==> src/rtl/count_bcd_display_pkg.sv <==
// Shared constants for the BCD display path: segment patterns, FSM encoding,
// and the single shift-add-3 step used by the binary-to-BCD engine.
package count_bcd_display_pkg;

   localparam logic [6:0] SEG_BLANK = 7'h7F;

   // Active-low {g,f,e,d,c,b,a} patterns; element [d] is the pattern for digit d.
   localparam logic [9:0][6:0] SEG_TABLE = {
      7'h10, 7'h00, 7'h78, 7'h02, 7'h12,
      7'h19, 7'h30, 7'h24, 7'h79, 7'h40
   };

   typedef enum logic [1:0] {
      ST_IDLE = 2'd0,
      ST_CONV = 2'd1,
      ST_DONE = 2'd2
   } state_e;

   // One double-dabble iteration on {hundreds, tens, units, value[6:0]}.
   function automatic logic [18:0] add3_shift(input logic [18:0] s);
      logic [18:0] r;
      r = s;
      for (int i = 0; i < 3; i++) begin
         if (r[7 + 4*i +: 4] >= 4'd5) r[7 + 4*i +: 4] = r[7 + 4*i +: 4] + 4'd3;
      end
      return {r[17:0], 1'b0};
   endfunction

endpackage

==> src/rtl/count_bcd_display_seg7.sv <==
// Combinational BCD nibble to active-low 7-segment pattern; non-BCD nibbles go dark.
module bcd_to_seg7
   import count_bcd_display_pkg::*;
(
   input  logic [3:0] digit_i,
   output logic [6:0] seg_o
);

   // NOTE: the default assignment first means every path drives seg_o, so no latch is inferred.
   always_comb begin
      seg_o = SEG_BLANK;
      for (int i = 0; i < 10; i++) begin
         if (digit_i == 4'(i)) seg_o = SEG_TABLE[i];
      end
   end

endmodule

==> src/rtl/count_bcd_display.sv <==
// Converts the 7-bit counter value to three BCD digits and scans them onto one
// active-low 7-segment display with leading-zero blanking.
module count_bcd_display
   import count_bcd_display_pkg::*;
#(
   parameter int SCAN_DIV = 50000,
   parameter int BLANK_LZ = 1
) (
   input  logic        clk,
   input  logic        reset,
   input  logic [6:0]  value_in,
   input  logic        value_valid,
   output logic        busy,
   output logic        done,
   output logic [11:0] bcd_out,
   output logic [6:0]  seg,
   output logic [2:0]  an
);

   localparam int CNT_W = (SCAN_DIV > 2) ? $clog2(SCAN_DIV) : 1;

   state_e      state_q, state_d;
   logic [18:0] shift_q, shift_d;
   logic [2:0]  iter_q, iter_d;
   logic        busy_q, busy_d;
   logic        done_q, done_d;
   logic [11:0] bcd_q, bcd_d;
   logic        pend_valid_q, pend_valid_d;
   logic [6:0]  pend_val_q, pend_val_d;

   logic [CNT_W-1:0] scan_cnt_q, scan_cnt_d;
   logic [1:0]       scan_idx_q, scan_idx_d;
   logic [6:0]       seg_q, seg_d;
   logic [2:0]       an_q, an_d;
   logic [3:0]       digit;
   logic             blank;
   logic [6:0]       digit_seg;

   always_comb begin
      state_d      = state_q;
      shift_d      = shift_q;
      iter_d       = iter_q;
      busy_d       = busy_q;
      done_d       = 1'b0;
      bcd_d        = bcd_q;
      pend_valid_d = pend_valid_q;
      pend_val_d   = pend_val_q;

      case (state_q)
         ST_IDLE: begin
            if (value_valid) begin
               shift_d = {12'b0, value_in};
               iter_d  = 3'd7;
               busy_d  = 1'b1;
               state_d = ST_CONV;
            end
         end
         ST_CONV: begin
            shift_d = add3_shift(shift_q);
            iter_d  = iter_q - 3'd1;
            if (iter_q == 3'd1) state_d = ST_DONE;
            if (value_valid) begin
               pend_valid_d = 1'b1;
               pend_val_d   = value_in;
            end
         end
         ST_DONE: begin
            bcd_d  = shift_q[18:7];
            done_d = 1'b1;
            // A strobe landing on this edge is newer than anything already pending.
            if (value_valid || pend_valid_q) begin
               shift_d      = {12'b0, value_valid ? value_in : pend_val_q};
               iter_d       = 3'd7;
               pend_valid_d = 1'b0;
               state_d      = ST_CONV;
            end else begin
               busy_d  = 1'b0;
               state_d = ST_IDLE;
            end
         end
         default: state_d = ST_IDLE;
      endcase
   end

   always_comb begin
      scan_cnt_d = scan_cnt_q + 1'b1;
      scan_idx_d = scan_idx_q;
      if (scan_cnt_q == CNT_W'(SCAN_DIV - 1)) begin
         scan_cnt_d = '0;
         scan_idx_d = (scan_idx_q == 2'd2) ? 2'd0 : scan_idx_q + 2'd1;
      end

      case (scan_idx_q)
         2'd1:    digit = bcd_q[7:4];
         2'd2:    digit = bcd_q[11:8];
         default: digit = bcd_q[3:0];
      endcase

      blank = 1'b0;
      if (BLANK_LZ != 0) begin
         if (scan_idx_q == 2'd2) blank = (bcd_q[11:8] == 4'd0);
         if (scan_idx_q == 2'd1) blank = (bcd_q[11:8] == 4'd0) && (bcd_q[7:4] == 4'd0);
      end

      seg_d = blank ? SEG_BLANK : digit_seg;
      an_d  = ~(3'b001 << scan_idx_q);
   end

   bcd_to_seg7 u_seg7 (
      .digit_i (digit),
      .seg_o   (digit_seg)
   );

   // NOTE: state registers use non-blocking assignments so every flop samples pre-edge values.
   always_ff @(posedge clk) begin
      if (reset) begin
         state_q      <= ST_IDLE;
         shift_q      <= '0;
         iter_q       <= '0;
         busy_q       <= 1'b0;
         done_q       <= 1'b0;
         bcd_q        <= '0;
         pend_valid_q <= 1'b0;
         pend_val_q   <= '0;
         scan_cnt_q   <= '0;
         scan_idx_q   <= '0;
         seg_q        <= SEG_BLANK;
         an_q         <= 3'b111;
      end else begin
         state_q      <= state_d;
         shift_q      <= shift_d;
         iter_q       <= iter_d;
         busy_q       <= busy_d;
         done_q       <= done_d;
         bcd_q        <= bcd_d;
         pend_valid_q <= pend_valid_d;
         pend_val_q   <= pend_val_d;
         scan_cnt_q   <= scan_cnt_d;
         scan_idx_q   <= scan_idx_d;
         seg_q        <= seg_d;
         an_q         <= an_d;
      end
   end

   assign busy    = busy_q;
   assign done    = done_q;
   assign bcd_out = bcd_q;
   assign seg     = seg_q;
   assign an      = an_q;

endmodule

==> config.mk <==
export PLATFORM = ihp-sg13g2
export DESIGN_NAME = count_bcd_display
export DESIGN_NICKNAME = d
export VERILOG_FILES = /design/src/rtl/count_bcd_display_pkg.sv /design/src/rtl/count_bcd_display_seg7.sv /design/src/rtl/count_bcd_display.sv
export SDC_FILE = /design/constraint.sdc
export NUM_CORES = 1
export LEC_CHECK = 0
export BUFFER_PORTS_ARGS = -buffer_cell sg13g2_buf_4
export CORE_MARGIN = 17
export CORE_UTILIZATION = 45
export CTS_CLUSTER_DIAMETER = 150
export DETAILED_ROUTE_END_ITERATION = 12
export GPL_TIMING_DRIVEN = 0
export PLACE_DENSITY = 0.71
export SETUP_SLACK_MARGIN = 0.4
export SKIP_LAST_GASP = 1
export SYNTH_ARGS = -nofsm -noshare
export SYNTH_HDL_FRONTEND = slang
export SYNTH_SLANG_ARGS = --single-unit
==> constraint.sdc <==
create_clock -name clk -period 1.8 [get_ports clk]
set_clock_uncertainty 0.15 [all_clocks]
set_input_delay 0.18 -clock clk [delete_from_list [all_inputs] [get_ports clk]]
set_output_delay 0.18 -clock clk [all_outputs]
set_load 0.01 [all_outputs]
== Word level (Yosys, flattened, before mapping) ==
Cells that the tools add are included.
Cells by class
  reductions and logical operators: 16
  magnitude comparators: 3
  shifts and indexed selects: 1
  add/sub/neg operators: 6
  multiplexer cells: 34
  bitwise operators: 1
  equality and inequality tests: 20
Operator list (number)
  $mux W7: 9
  $pmux W19 S3: 1
  $mux W19: 2
  $add A16 B1 Y16 const B: 1
  $eq A16 B16 Y1 const B: 1
  $eq A4 B3 Y1 const B: 4
  $ge A4 B3 Y1 const B: 3
  $logic_not A4 Y1: 3
  $mux W6: 2
  $ne A2 B2 Y1 const B: 5
  $mux W3: 3
  $pmux W3 S3: 1
  $reduce_and A3 Y1: 3
  $add A4 B2 Y4 const B: 2
  $eq A4 B2 Y1 const B: 2
  $eq A4 B4 Y1 const B: 2
  $mux W4: 2
  $pmux W4 S2: 1
  $mux W1: 7
  $mux W2: 3
  $pmux W2 S3: 1
  $eq A2 B1 Y1 const B: 2
  $eq A2 B2 Y1 const B: 2
  $eq A4 B1 Y1 const B: 1
  15 further kinds: 18
Word-level totals
  output and inout port bits: 24
  register bits: 74
  input bits: 10
  logic and storage cells: 94

== Longest topological paths before layout ==
Gate-level depths: netlist of the first run.
  depth in word-level cells: 13
  mapped depth: 9

== Cells and area by module ==
From an unflattened synthesis of the first run, not the netlist that was laid out.
Second synthesis, totals
  cell total of the unflattened synthesis: 437
  area, all modules: 6972.5 um^2
Modules (own cells, without submodules)
  count_bcd_display: cells each 410, sequential area each 3625.2 um^2, area each 6711.3 um^2, times used 1
  bcd_to_seg7: cells each 27, sequential area each 0.0 um^2, area each 261.2 um^2, times used 1

== Worst setup path after synthesis of the first run ==
Ideal clock, no wire load.
  path kind: register to register
  from: reg scan_cnt_q[0]
  to: reg scan_cnt_q[12]
  buffers on the path: 2
  cell stages (with the launch flop): 8
  data arrival time: 1.096 ns
  setup time: 0.118 ns
  clock period less this slack: 1.363 ns
  slack: 0.437 ns
  path through: dfrbpq_1 > nand4_1 > nor4_2 > and3_2 > or2_1 > buf_8 > buf_16 > nor2_1
On the way
  longest elaborated chain between the ends: 2
  elaborated cells between the ends (all ways): 3
Ends and longest elaborated chain
  from (decl): RTL line count_bcd_display.sv:31  | logic [CNT_W-1:0] scan_cnt_q, scan_cnt_d;
  from (signal assigned): RTL line count_bcd_display.sv:138  | scan_cnt_q <= scan_cnt_d;
  parallel branches: the longest is 2 deep, another holds $add A16 B1 Y16
Parallel ways; which one is timed is not known.
A chain may end at the register's enable or synchronous reset.

== Worst setup path in the final report of the first run ==
  from: reg scan_idx_q[1]
  to: reg seg_q[3] (netlist: seg[3])
On the way
  longest elaborated chain between the ends: 13
  elaborated cells between the ends (all ways): 26
Ends and longest elaborated chain
  from (decl): RTL line count_bcd_display.sv:32  | logic [1:0] scan_idx_q, scan_idx_d;
  from (signal assigned): RTL line count_bcd_display.sv:139  | scan_idx_q <= scan_idx_d;
  $eq A2 B2 Y1 or $eq A2 B1 Y1 (tied branches): RTL line count_bcd_display.sv:93, count_bcd_display.sv:101, count_bcd_display.sv:102
  $pmux W4 S2: RTL line count_bcd_display.sv:93  | case (scan_idx_q)
  $logic_not A4 Y1: RTL line count_bcd_display_seg7.sv:13  | if (digit_i == 4'(i)) seg_o = SEG_TABLE[i];
  $mux W6 (2 in series): RTL line count_bcd_display_seg7.sv:13
  $mux W7 (8 in series): RTL line count_bcd_display_seg7.sv:13
  to (signal assigned): RTL line count_bcd_display.sv:140  | seg_q <= seg_d;
  to (decl): RTL line count_bcd_display.sv:33  | logic [6:0] seg_q, seg_d;
Several ways; a longest one is shown, not always the timed one.

==> flow_results.xml, run 1 <==
<?xml version="1.0" encoding="UTF-8"?>
<metrics>
  <group name="run_status">
    <metric name="status" unit="">finished with violations</metric>
    <metric name="violations" unit="">fanout limit</metric>
  </group>
  <group name="sta">
    <metric name="setup-violations-final" unit="">0</metric>
    <metric name="fmax" unit="GHz">0.703</metric>
    <metric name="final_min_period_over_clock_period" unit="">0.791</metric>
    <metric name="drv_slew" unit="">0</metric>
    <metric name="totalNegativeSetupSlack" unit="ns">0</metric>
    <metric name="unrepaired_setup_endpoints_after_global_routing" unit="">yes</metric>
    <metric name="worst_max_slew_pin_slew" unit="ns">0.254</metric>
    <metric name="hold_viol" unit="">0</metric>
    <metric name="post-route-worst-setup-slack" unit="ns">0.377</metric>
    <metric name="fanout_violations" unit="">1</metric>
    <metric name="fin_crit" unit="ns">1.42</metric>
    <metric name="timing.slew.headroom" unit="">0.899</metric>
  </group>
  <group name="worst_hold_path">
    <metric name="hold_class" unit="">flip-flop to flip-flop</metric>
    <metric name="hold-path-cell-count" unit="">1</metric>
    <metric name="min_delay_worst_endpoint" unit="">scan_cnt_q[0]</metric>
    <metric name="hp-start" unit="">scan_cnt_q[0]</metric>
  </group>
  <group name="setup_path">
    <metric name="worst_r2r_startpoint" unit="">scan_idx_q[1]</metric>
    <metric name="cp-end-kind" unit="">flip-flop</metric>
    <metric name="timing.critical_path.arrival" unit="ns">1.49</metric>
    <metric name="regToRegEndpoint" unit="">seg[3]</metric>
    <metric name="worstSetupPathType" unit="">flip-flop to flip-flop</metric>
    <metric name="crit_family" unit="">buffers and inverters</metric>
    <metric name="crit_chain" unit="">buf_8 &gt; buf_16 &gt; buf_16 &gt; mux2_1 &gt; mux2_1 &gt; buf_2 &gt; buf_8 &gt; buf_1 &gt; nand3_1 &gt; and3_1 &gt; o21ai_1</metric>
    <metric name="worst-path-buf-inv" unit="">6</metric>
    <metric name="cp.required" unit="ns">1.87</metric>
    <metric name="worst_path_largest_cell_delay" unit="ns">0.19</metric>
    <metric name="path_max_fanout" unit="">8</metric>
    <metric name="setup.reg_to_reg.worst_slack" unit="ns">0.38</metric>
    <metric name="slowest_stage" unit="">dfrbpq_2</metric>
    <metric name="reg2reg_depth" unit="">11</metric>
    <metric name="worstSetupStartpointType" unit="">flip-flop</metric>
  </group>
  <group name="pwr">
    <metric name="power_density" unit="mW/mm^2">404</metric>
    <metric name="power.leakage" unit="nW">422</metric>
    <metric name="vdd.ir_drop.worst" unit="uV">6120</metric>
  </group>
  <group name="grt">
    <metric name="antenna_found_initial" unit="">0</metric>
    <metric name="grt_max_degree" unit="">17</metric>
    <metric name="grt_pass1_vias" unit="">3156</metric>
    <metric name="wire_length_of_the_first_global_routing_pass" unit="um">19300</metric>
    <metric name="grt_util_all_layers" unit="">0.0685</metric>
    <metric name="gr-total-overflow" unit="">0</metric>
  </group>
  <group name="cts">
    <metric name="cts.path.max_buffers" unit="">2</metric>
    <metric name="tritoncts_clock_tree" unit="">done</metric>
    <metric name="numCtsBuffers" unit="">17</metric>
    <metric name="clock-sinks" unit="">74</metric>
    <metric name="insertion_delay_of_the_later_clocked_pin_in_the_worst_skew_pair" unit="ns">0.34</metric>
    <metric name="cts_max_level" unit="">4</metric>
    <metric name="cts.root.buffer_cell" unit="">buf_4</metric>
    <metric name="worst_path_clk_slew" unit="ns">0.03</metric>
  </group>
  <group name="detailed_routing">
    <metric name="wl_metal4" unit="um">454</metric>
    <metric name="drt-initial-drc-count" unit="">247</metric>
    <metric name="final_antenna_net_count" unit="">0</metric>
    <metric name="routedWlPerCell" unit="um">20.2</metric>
    <metric name="drt-pass1-iter-count" unit="">4</metric>
    <metric name="routed_via_density" unit="">5.49</metric>
    <metric name="wl_metal2" unit="um">6800</metric>
    <metric name="route.vias.total" unit="">3279</metric>
    <metric name="number_of_design_rule_violations_left_after_detail_routing" unit="">0</metric>
    <metric name="finalWirelength" unit="um">12000</metric>
    <metric name="dr_wl_metal3" unit="um">4770</metric>
  </group>
  <group name="place">
    <metric name="post_placement_cell_count" unit="">537</metric>
    <metric name="postPlaceCellArea" unit="mm^2">0.00801</metric>
    <metric name="detailedPlace.worstSlack" unit="ns">-0.0170</metric>
    <metric name="port_buffers" unit="">31</metric>
    <metric name="placed_wire_length_estimate" unit="um">8840</metric>
    <metric name="gp_routability_congestion" unit="">0.454</metric>
  </group>
  <group name="floorplan">
    <metric name="chipWidth" unit="um">158</metric>
    <metric name="core_region_area" unit="mm^2">0.0149</metric>
    <metric name="initial_utilization" unit="">0.462</metric>
    <metric name="row_count" unit="">32</metric>
    <metric name="fp.dieArea" unit="mm^2">0.0249</metric>
    <metric name="io_pins" unit="">34</metric>
    <metric name="die-height" unit="um">158</metric>
    <metric name="tap_cells" unit="">0</metric>
  </group>
  <group name="finish">
    <metric name="finish.utilization" unit="">0.610</metric>
    <metric name="layout-drive-gt1-share" unit="">0.157</metric>
    <metric name="syn_to_final_growth" unit="%">31.9</metric>
    <metric name="finish.net_count" unit="">603</metric>
    <metric name="finalInstanceArea" unit="mm^2">0.00910</metric>
    <metric name="antenna-diode-count" unit="">0</metric>
    <metric name="final_standard_cell_count_with_taps_included_and_fillers_excluded" unit="">597</metric>
    <metric name="fill_cells" unit="">770</metric>
  </group>
  <group name="synth">
    <metric name="synth.ff_latch_count" unit="">74</metric>
    <metric name="count_of_distinct_cell_types_in_the_synthesized_netlist" unit="">31</metric>
    <metric name="synth-warning-count" unit="">1</metric>
    <metric name="synth.yosys.seq_area_share" unit="">0.526</metric>
    <metric name="post_synth_xor_area_fraction" unit="">0.0400</metric>
    <metric name="synth_mux_area_frac" unit="">0.0552</metric>
    <metric name="synth_compound_area_frac" unit="">0.118</metric>
    <metric name="post_synth_and_or_nand_nor_area_fraction" unit="">0.216</metric>
    <metric name="main_combinational_cell_family_by_area_after_synthesis" unit="">simple AND/OR/NAND/NOR gates</metric>
    <metric name="synthesis.instances" unit="">414</metric>
    <metric name="post_synthesis_instance_area" unit="mm^2">0.00690</metric>
    <metric name="synth.avg_cell_area" unit="um^2">16.7</metric>
  </group>
  <group name="job">
    <metric name="maxCapViolCount" unit="">0</metric>
  </group>
</metrics>
## cells in the mapped netlist
| library cell | number | area share |
|---|---|---|
| nor2_1 | 40 | 0.042 |
| buf_1 | 15 | 0.016 |
| xnor2_1 | 8 | 0.017 |
| nand2b_1 | 17 | 0.022 |
| dfrbpq_1 | 74 | 0.53 |
| buf_16 | 1 | 0.0066 |
| tiehi | 1 | 0.0011 |
| nand2_1 | 71 | 0.075 |
| nand4_1 | 5 | 0.0079 |
| buf_8 | 1 | 0.0034 |
| nor4_2 | 1 | 0.0032 |
| and3_2 | 1 | 0.0018 |
| nand3_1 | 4 | 0.0053 |
| a21oi_1 | 46 | 0.061 |
| and3_1 | 1 | 0.0018 |
| a21o_1 | 4 | 0.0074 |
| buf_2 | 8 | 0.011 |
| nor2_2 | 3 | 0.0047 |
| xor2_1 | 11 | 0.023 |
| buf_4 | 1 | 0.0021 |
| nor2b_1 | 12 | 0.016 |
| nor3_1 | 15 | 0.020 |
| a22oi_1 | 1 | 0.0016 |
| nor4_1 | 3 | 0.0047 |
| mux2_1 | 21 | 0.055 |
| a221oi_1 | 6 | 0.013 |
| inv_1 | 8 | 0.0063 |
| and2_1 | 4 | 0.0053 |
| o21ai_1 | 27 | 0.036 |
| nor3_2 | 1 | 0.0024 |
| or2_1 | 3 | 0.0039 |
## cell type report
class,count,area (um^2),area share
plain buffers,26,336,0.0369
repair buffers,87,1140,0.126
clock inverters,6,32.7,0.00359
tie cells,74,537,0.0590
clock buffers,17,392,0.0431
flip-flops and latches,74,3630,0.399
multi-input cells,305,2980,0.328
inverters,8,43.5,0.00479
## sequential cells by signal, summed over array words and instances (netlist names)
signal        cells
state_q           2
scan_idx_q        2
scan_cnt_q       16
pend_valid_q      1
seg               7
busy              1
iter_q            3
shift_q          19
bcd_out          12
an                3
done              1
pend_val_q        7
## layout by cell type, fill, tap and decap left out, types with 10 or more instances in the layout
cell,instances
dfrbpq_1,69
nor3_1,14
a21oi_1,46
buf_2,10
xor2_1,11
nand2_1,70
buf_4,39
o21ai_1,27
tiehi,74
mux2_1,21
nor2_1,39
nand2b_1,17
inv_1,14
buf_1,44
buf_8,24
## cell families after synthesis
family,count (synthesis)
flip-flops,74
multiplexers,21
buffers and inverters,34
XOR/XNOR,19
other,1
AO/OA/AOI/OAI,84
AND/OR/NAND/NOR,181
## metrics by stage
stage	hold WS [ns]	power (mW)
after global routing	0.156	3.80
final	0.140	3.68
after floorplan	0.128	2.46
after CTS	0.151	3.68
after global placement	0.137	2.51
after detailed placement	0.142	2.53
## report_power, final
part | internal, mW | switching [mW]
logic | 0.129 | 0.126
registers | 2.27 | 0.0236
clock network | 0.680 | 0.444
total | 3.08 | 0.594
## layer usage
layer	up-vias	track usage	share of wire
Metal5	-	0	0.00050
Metal4	2	0.00202	0.038
Metal3	87	0.0982	0.40
Metal2	1446	0.184	0.57
Metal1	1744	-	-
## timing repair
item | CTS | global route
endpoints found under the setup margin | 51 | 41
endpoints found under the hold margin | 19 | 0
pin swaps | 5 | 8
resized for setup | 27 | 23
hold buffers | 9 | 0
setup buffers | 14 | 14
## worst max-delay path by stage
stage | from | to | slack (ns) | cells past startpoint
after floorplan | scan_cnt_q[0] | scan_cnt_q[12] | 0.44 | 7
after global placement | scan_cnt_q[0] | scan_cnt_q[13] | 0.30 | 7
after detailed placement | state_q[1] | shift_q[14] | -0.02 | 12
after CTS | scan_cnt_q[1] | scan_cnt_q[14] | 0.40 | 6
after global routing | scan_idx_q[1] | seg[3] | 0.32 | 11
final | scan_idx_q[1] | seg[3] | 0.38 | 11
No activity file was read; power rests on OpenSTA's default activity.
==> inputs of run 2 (changes only) <==
==> constraint.sdc (replaced) <==
create_clock -name clk -period 1.4 [get_ports clk]
set_clock_uncertainty 0.15 [all_clocks]
set_input_delay 0.14 -clock clk [delete_from_list [all_inputs] [get_ports clk]]
set_output_delay 0.14 -clock clk [all_outputs]
set_load 0.01 [all_outputs]
==> flow_results.xml, run 2 (synthesis gave the netlist of run 1 again) <==
<?xml version="1.0" encoding="UTF-8"?>
<metrics>
  <group name="setup_path">
    <metric name="path_max_fanout" unit="">3</metric>
    <metric name="worstSetupPathType" unit="">flip-flop to flip-flop</metric>
    <metric name="reg2reg_depth" unit="">12</metric>
    <metric name="worstSetupStartpointType" unit="">flip-flop</metric>
    <metric name="cp-end-kind" unit="">flip-flop</metric>
    <metric name="cp.required" unit="ns">1.44</metric>
    <metric name="timing.critical_path.arrival" unit="ns">1.53</metric>
  </group>
  <group name="pwr">
    <metric name="share_clk_of_total_power" unit="">0.307</metric>
    <metric name="combinationalPowerShare" unit="">0.111</metric>
    <metric name="power" unit="mW">5.08</metric>
    <metric name="power.leakage" unit="nW">373</metric>
    <metric name="vdd.ir_drop.worst" unit="uV">7080</metric>
    <metric name="internal_dissipation" unit="mW">4.20</metric>
    <metric name="sw_frac_of_total" unit="">0.174</metric>
    <metric name="netSwitchingPower" unit="uW">882</metric>
    <metric name="power_density" unit="mW/mm^2">470</metric>
    <metric name="seqPwrFrac" unit="">0.582</metric>
  </group>
  <group name="detailed_routing">
    <metric name="drt-pass1-iter-count" unit="">4</metric>
    <metric name="routed_via_density" unit="">5.68</metric>
    <metric name="final_antenna_net_count" unit="">0</metric>
    <metric name="routedWlPerCell" unit="um">24.1</metric>
    <metric name="route.vias.total" unit="">3679</metric>
    <metric name="drt-initial-drc-count" unit="">248</metric>
    <metric name="finalWirelength" unit="um">15600</metric>
    <metric name="number_of_design_rule_violations_left_after_detail_routing" unit="">0</metric>
  </group>
  <group name="finish">
    <metric name="finish.net_count" unit="">645</metric>
    <metric name="syn_to_final_growth" unit="%">56.6</metric>
    <metric name="layout.area.seq" unit="mm^2">0.00365</metric>
    <metric name="max_flop_register" unit="">shift_q</metric>
    <metric name="multi_input_comb_area" unit="mm^2">0.00334</metric>
    <metric name="layout.cells.most_common_list" unit="">74 x tiehi, 61 x dfrbpq_1, 48 x buf_8</metric>
    <metric name="largest_register_ffs" unit="">19</metric>
    <metric name="fill_cells" unit="">597</metric>
    <metric name="antenna-diode-count" unit="">0</metric>
    <metric name="layout-drive-gt1-share" unit="">0.353</metric>
    <metric name="layout.cells.most_common" unit="">tiehi</metric>
  </group>
  <group name="sta">
    <metric name="totalNegativeSetupSlack" unit="ns">-0.470</metric>
    <metric name="post-route-worst-setup-slack" unit="ns">-0.0965</metric>
    <metric name="fin_crit" unit="ns">1.50</metric>
    <metric name="final_min_period_over_clock_period" unit="">1.07</metric>
    <metric name="fmax" unit="GHz">0.668</metric>
    <metric name="fanout_violations" unit="">1</metric>
    <metric name="unrepaired_setup_endpoints_after_global_routing" unit="">yes</metric>
    <metric name="worst_max_slew_pin_slew" unit="ns">0.292</metric>
    <metric name="setup-violations-final" unit="">13</metric>
    <metric name="hold_viol" unit="">5</metric>
    <metric name="hold_ws" unit="ns">-0.0405</metric>
    <metric name="drv_slew" unit="">0</metric>
    <metric name="timing.slew.headroom" unit="">0.884</metric>
  </group>
  <group name="cts">
    <metric name="insertion_delay_of_the_later_clocked_pin_in_the_worst_skew_pair" unit="ns">0.34</metric>
    <metric name="cts.path.max_buffers" unit="">2</metric>
    <metric name="clock-sinks" unit="">74</metric>
    <metric name="cts_max_level" unit="">4</metric>
    <metric name="cts.root.buffer_cell" unit="">buf_4</metric>
    <metric name="tritoncts_clock_tree" unit="">done</metric>
    <metric name="numCtsBuffers" unit="">17</metric>
    <metric name="worst_path_clk_slew" unit="ns">0.03</metric>
  </group>
  <group name="grt">
    <metric name="wire_length_of_the_first_global_routing_pass" unit="um">22200</metric>
    <metric name="antenna_found_initial" unit="">0</metric>
    <metric name="grt_max_degree" unit="">17</metric>
    <metric name="grt_pass1_vias" unit="">3433</metric>
    <metric name="gr-total-overflow" unit="">0</metric>
    <metric name="grt_util_all_layers" unit="">0.0788</metric>
  </group>
  <group name="place">
    <metric name="gp_routability_congestion" unit="">0.452</metric>
    <metric name="placed_wire_length_estimate" unit="um">8810</metric>
    <metric name="port_buffers" unit="">31</metric>
  </group>
  <group name="worst_hold_path">
    <metric name="hold_class" unit="">primary input to flip-flop</metric>
    <metric name="hold-path-cell-count" unit="">3</metric>
  </group>
  <group name="floorplan">
    <metric name="core_region_area" unit="mm^2">0.0149</metric>
    <metric name="initial_utilization" unit="">0.462</metric>
    <metric name="row_count" unit="">32</metric>
    <metric name="chipWidth" unit="um">158</metric>
    <metric name="die-height" unit="um">158</metric>
    <metric name="tap_cells" unit="">0</metric>
    <metric name="fp.dieArea" unit="mm^2">0.0249</metric>
    <metric name="io_pins" unit="">34</metric>
  </group>
  <group name="run_status">
    <metric name="violations" unit="">hold timing, fanout limit, setup timing</metric>
    <metric name="status" unit="">finished with violations</metric>
  </group>
  <group name="job">
    <metric name="maxCapViolCount" unit="">0</metric>
  </group>
</metrics>
## run 2: cell types whose count changed in the layout (fill, tap and decap cells not counted), moves of 14 or more
cell     delta
nand2_1    -33
nand2_2    +33
buf_8      +24
a21oi_1    -19
a21oi_2    +19
nor2_1     -17
nor2_2     +17
buf_16     +14
## run 2: through the flow
step                       util  instance area [um^2]  worst slack [ns]  std cells
after floorplan               -                  7610            0.0911        487
after global placement    0.540                  8060           -0.0650        518
after detailed placement  0.549                  8190            -0.444        537
after CTS                 0.679                 10100           -0.0602        628
after global routing      0.724                 10800            -0.195        648
final                     0.724                 10800           -0.0965        648
## run 2: path summary, 6_finish.rpt
check | slack [ns] | end | start
worst min-delay path | -0.04 | seg[4] | reset
worst max-delay path | -0.1 | seg[5] | scan_idx_q[1]
worst min register to register | 0.15 | pend_val_q[4] | pend_val_q[4]
worst max register to register | -0.1 | seg[5] | scan_idx_q[1]
## run 2: worst max-delay path, cell delays in order (launching register included)
cell and delay, ns:
dfrbpq_1 0.18, buf_8 0.08, buf_16 0.07, buf_16 0.07, mux2_1 0.12, mux2_1 0.12, buf_1 0.07, buf_1 0.06
buf_1 0.06, buf_1 0.06, nor2b_2 0.10, nand2b_1 0.09, nand4_1 0.11
## run 2: layout make-up
cell class	count	area share
Tie cell	74	0.0497
Inverter	8	0.00403
Multi-Input combinational cell	305	0.310
Timing Repair Buffer	129	0.205
Clock buffer	26	0.0423
Sequential cell	74	0.338
Buffer	26	0.0482
Clock inverter	6	0.00302
## run 2: what timing repair did
action | in CTS | in global routing
endpoints found under the setup margin | 70 | 79
pin swaps | 56 | 18
gates resized for setup | 143 | 64
setup buffers | 48 | 19
hold buffers | 11 | 1
endpoints found under the hold margin | 27 | 6
cloned | 0 | 0
## run 2: power by group through the flow
stage | Clock, mW | Sequential, mW | Combinational, mW
global route | 1.68 | 2.96 | 0.596
CTS | 1.58 | 2.96 | 0.454
global placement | 0 | 2.98 | 0.269
floorplan | 0 | 2.98 | 0.200
finish | 1.56 | 2.96 | 0.562
detailed placement | 0 | 2.98 | 0.286
## run 2: layer usage
metal	share of wire	global-route usage	routed length (um)
Metal2	0.59	0.224	9260
Metal3	0.36	0.102	5550
Metal4	0.051	0.00368	796
Metal5	0.00058	0	9
==> inputs of run 3 (changes only) <==
--- a/config.mk
+++ b/config.mk
@@ -7,11 +7,11 @@
 export LEC_CHECK = 0
 export BUFFER_PORTS_ARGS = -buffer_cell sg13g2_buf_4
 export CORE_MARGIN = 17
-export CORE_UTILIZATION = 45
+export CORE_UTILIZATION = 59
 export CTS_CLUSTER_DIAMETER = 150
 export DETAILED_ROUTE_END_ITERATION = 12
 export GPL_TIMING_DRIVEN = 0
-export PLACE_DENSITY = 0.71
+export PLACE_DENSITY = 0.87
 export SETUP_SLACK_MARGIN = 0.4
 export SKIP_LAST_GASP = 1
 export SYNTH_ARGS = -nofsm -noshare
==> flow_results.xml, run 3 (synthesis gave the netlist of run 1 again) <==
<?xml version="1.0" encoding="UTF-8"?>
<metrics>
  <group name="run_status">
    <metric name="status" unit="">finished with violations</metric>
    <metric name="violations" unit="">hold timing, fanout limit, setup timing</metric>
  </group>
  <group name="pwr">
    <metric name="power.leakage" unit="nW">177</metric>
    <metric name="vdd.ir_drop.worst" unit="uV">7370</metric>
    <metric name="power" unit="mW">5.24</metric>
    <metric name="power_density" unit="mW/mm^2">480</metric>
  </group>
  <group name="place">
    <metric name="port_buffers" unit="">31</metric>
    <metric name="post_placement_cell_count" unit="">537</metric>
    <metric name="placed_wire_length_estimate" unit="um">8690</metric>
    <metric name="gp_routability_congestion" unit="">0.455</metric>
  </group>
  <group name="detailed_routing">
    <metric name="drt-initial-drc-count" unit="">737</metric>
    <metric name="number_of_design_rule_violations_left_after_detail_routing" unit="">0</metric>
    <metric name="route.vias.total" unit="">4502</metric>
    <metric name="final_antenna_net_count" unit="">0</metric>
    <metric name="routed_via_density" unit="">6.87</metric>
    <metric name="drt-pass1-iter-count" unit="">5</metric>
    <metric name="finalWirelength" unit="um">23800</metric>
    <metric name="routedWlPerCell" unit="um">36.3</metric>
  </group>
  <group name="sta">
    <metric name="fanout_violations" unit="">1</metric>
    <metric name="setup-violations-final" unit="">51</metric>
    <metric name="drv_slew" unit="">0</metric>
    <metric name="fin_crit" unit="ns">1.52</metric>
    <metric name="unrepaired_setup_endpoints_after_global_routing" unit="">yes</metric>
    <metric name="worst_max_slew_pin_slew" unit="ns">0.299</metric>
    <metric name="hold_ws" unit="ns">-0.0704</metric>
    <metric name="post-route-worst-setup-slack" unit="ns">-0.115</metric>
    <metric name="fmax" unit="GHz">0.660</metric>
    <metric name="final_min_period_over_clock_period" unit="">1.08</metric>
    <metric name="timing.slew.headroom" unit="">0.881</metric>
    <metric name="hold_viol" unit="">5</metric>
  </group>
  <group name="setup_path">
    <metric name="worstSetupPathType" unit="">flip-flop to flip-flop</metric>
    <metric name="setup.reg_to_reg.worst_slack" unit="ns">-0.12</metric>
    <metric name="worst_r2r_startpoint" unit="">scan_idx_q[1]</metric>
    <metric name="worst_path_largest_cell_delay" unit="ns">0.19</metric>
    <metric name="reg2reg_depth" unit="">11</metric>
    <metric name="critPathMostFrequentCell" unit="">buf_1</metric>
    <metric name="crit_family" unit="">buffers and inverters</metric>
    <metric name="timing.critical_path.arrival" unit="ns">1.57</metric>
    <metric name="slowest_stage" unit="">dfrbpq_2</metric>
    <metric name="path_max_fanout" unit="">3</metric>
    <metric name="worst-path-buf-inv" unit="">6</metric>
    <metric name="cp.required" unit="ns">1.45</metric>
    <metric name="worstSetupPathDepth" unit="">11</metric>
    <metric name="crit_chain" unit="">buf_8 &gt; buf_16 &gt; buf_16 &gt; mux2_1 &gt; mux2_1 &gt; buf_1 &gt; buf_1 &gt; buf_1 &gt; nor2b_2 &gt; nand2b_1 &gt; nand4_1</metric>
    <metric name="regToRegEndpoint" unit="">seg[5]</metric>
    <metric name="cp-end-kind" unit="">flip-flop</metric>
    <metric name="worstSetupStartpointType" unit="">flip-flop</metric>
  </group>
  <group name="finish">
    <metric name="largest_register_ffs" unit="">19</metric>
    <metric name="fill_cells" unit="">161</metric>
    <metric name="max_flop_register" unit="">shift_q</metric>
    <metric name="layout.cells.most_common" unit="">tiehi</metric>
    <metric name="layout-drive-gt1-share" unit="">0.348</metric>
    <metric name="syn_to_final_growth" unit="%">58.5</metric>
    <metric name="antenna-diode-count" unit="">0</metric>
    <metric name="layout.cells.most_common_list" unit="">74 x tiehi, 59 x dfrbpq_1, 58 x buf_1</metric>
    <metric name="final_standard_cell_count_with_taps_included_and_fillers_excluded" unit="">655</metric>
    <metric name="finish.net_count" unit="">652</metric>
    <metric name="finish.utilization" unit="">0.961</metric>
  </group>
  <group name="cts">
    <metric name="cts.root.buffer_cell" unit="">buf_4</metric>
    <metric name="cts_max_level" unit="">4</metric>
    <metric name="tritoncts_clock_tree" unit="">done</metric>
    <metric name="insertion_delay_of_the_later_clocked_pin_in_the_worst_skew_pair" unit="ns">0.35</metric>
    <metric name="cts.path.max_buffers" unit="">2</metric>
    <metric name="worst_path_clk_slew" unit="ns">0.04</metric>
    <metric name="numCtsBuffers" unit="">17</metric>
    <metric name="clock-sinks" unit="">74</metric>
    <metric name="cts-hold-fix-buffers" unit="">11</metric>
  </group>
  <group name="worst_hold_path">
    <metric name="min_delay_worst_endpoint" unit="">seg[4]</metric>
    <metric name="hold_class" unit="">primary input to flip-flop</metric>
    <metric name="hold-path-cell-count" unit="">3</metric>
    <metric name="hp-start" unit="">reset</metric>
  </group>
  <group name="floorplan">
    <metric name="core_region_area" unit="mm^2">0.0114</metric>
    <metric name="initial_utilization" unit="">0.606</metric>
    <metric name="fp.dieArea" unit="mm^2">0.0202</metric>
    <metric name="tap_cells" unit="">0</metric>
    <metric name="die-height" unit="um">142</metric>
    <metric name="chipWidth" unit="um">142</metric>
    <metric name="io_pins" unit="">34</metric>
    <metric name="row_count" unit="">28</metric>
  </group>
  <group name="grt">
    <metric name="grt_max_degree" unit="">17</metric>
    <metric name="wire_length_of_the_first_global_routing_pass" unit="um">27900</metric>
    <metric name="gr-total-overflow" unit="">0</metric>
    <metric name="grt_util_all_layers" unit="">0.126</metric>
    <metric name="antenna_found_initial" unit="">0</metric>
    <metric name="grt_pass1_vias" unit="">3881</metric>
  </group>
  <group name="job">
    <metric name="maxCapViolCount" unit="">0</metric>
  </group>
</metrics>
-- run 3: changes by cell type in the layout (fill, tap and decap cells not counted), sizes merged --
cell,delta
buf,+8
dlygate4sd3,-1
-- run 3: how the worst max path moves through the flow --
stage	startpoint	to	slack [ns]
2_1_floorplan	scan_cnt_q[3]	scan_cnt_q[12]	0.09
3_3_place_gp	scan_cnt_q[0]	scan_cnt_q[15]	-0.05
3_5_place_dp	state_q[1]	shift_q[7]	-0.42
4_1_cts	scan_idx_q[1]	seg[3]	-0.001
5_1_grt	scan_idx_q[1]	seg[5]	-0.16
6_report	scan_idx_q[1]	seg[5]	-0.12
-- run 3: worst register-to-register path: stages (launching register included) --
cell	delay [ns]
dfrbpq_2	0.19
buf_8	0.08
buf_16	0.07
buf_16	0.07
mux2_1	0.13
mux2_1	0.13
buf_1	0.09
buf_1	0.06
buf_1	0.07
nor2b_2	0.13
nand2b_1	0.10
nand4_1	0.10
-- run 3: layer usage --
metal | vias to the layer above | part of all wire | wire (um) | track usage
Metal1 | 1852 | - | - | -
Metal3 | 452 | 0.36 | 8600 | 0.156
Metal4 | 11 | 0.15 | 3460 | 0.0141
Metal2 | 2187 | 0.49 | 11700 | 0.360
Metal5 | - | 0.0023 | 55 | 0
-- run 3: final cells by class --
type / instances / area [um^2] / share of cell area
Sequential cell: 74 / 3650 / 0.334
Multi-Input combinational cell: 305 / 3340 / 0.305
Timing Repair Buffer: 136 / 2360 / 0.216
Tie cell: 74 / 537 / 0.0491
Buffer: 26 / 512 / 0.0468
Clock buffer: 26 / 457 / 0.0418
Inverter: 8 / 43.5 / 0.00398
Clock inverter: 6 / 32.7 / 0.00299
-- run 3: per-stage QoR --
step	setup WS (ns)	setup TNS [ns]	instance area (um^2)
finish	-0.115	-2.68	10900
global route	-0.163	-4.90	10900
CTS	-0.00129	-0.00189	10200
detailed placement	-0.423	-7.34	8190
global placement	-0.0486	-0.477	8060
floorplan	0.0911	0	7610
-- run 3: where the power goes --
group / switching [mW] / total, mW / internal, mW
Sequential: 0.0431 / 2.97 / 2.92
Clock: 0.683 / 1.63 / 0.948
Combinational: 0.294 / 0.644 / 0.350
-- run 3: repair_timing --
| action | 4_1_cts | 5_1_grt |
|---|---|---|
| gates cloned | 0 | 0 |
| gates resized for setup | 138 | 71 |
| endpoints found under the setup margin | 70 | 81 |
| hold endpoints to repair | 27 | 5 |
| setup buffers | 53 | 22 |
| pin swaps | 52 | 29 |
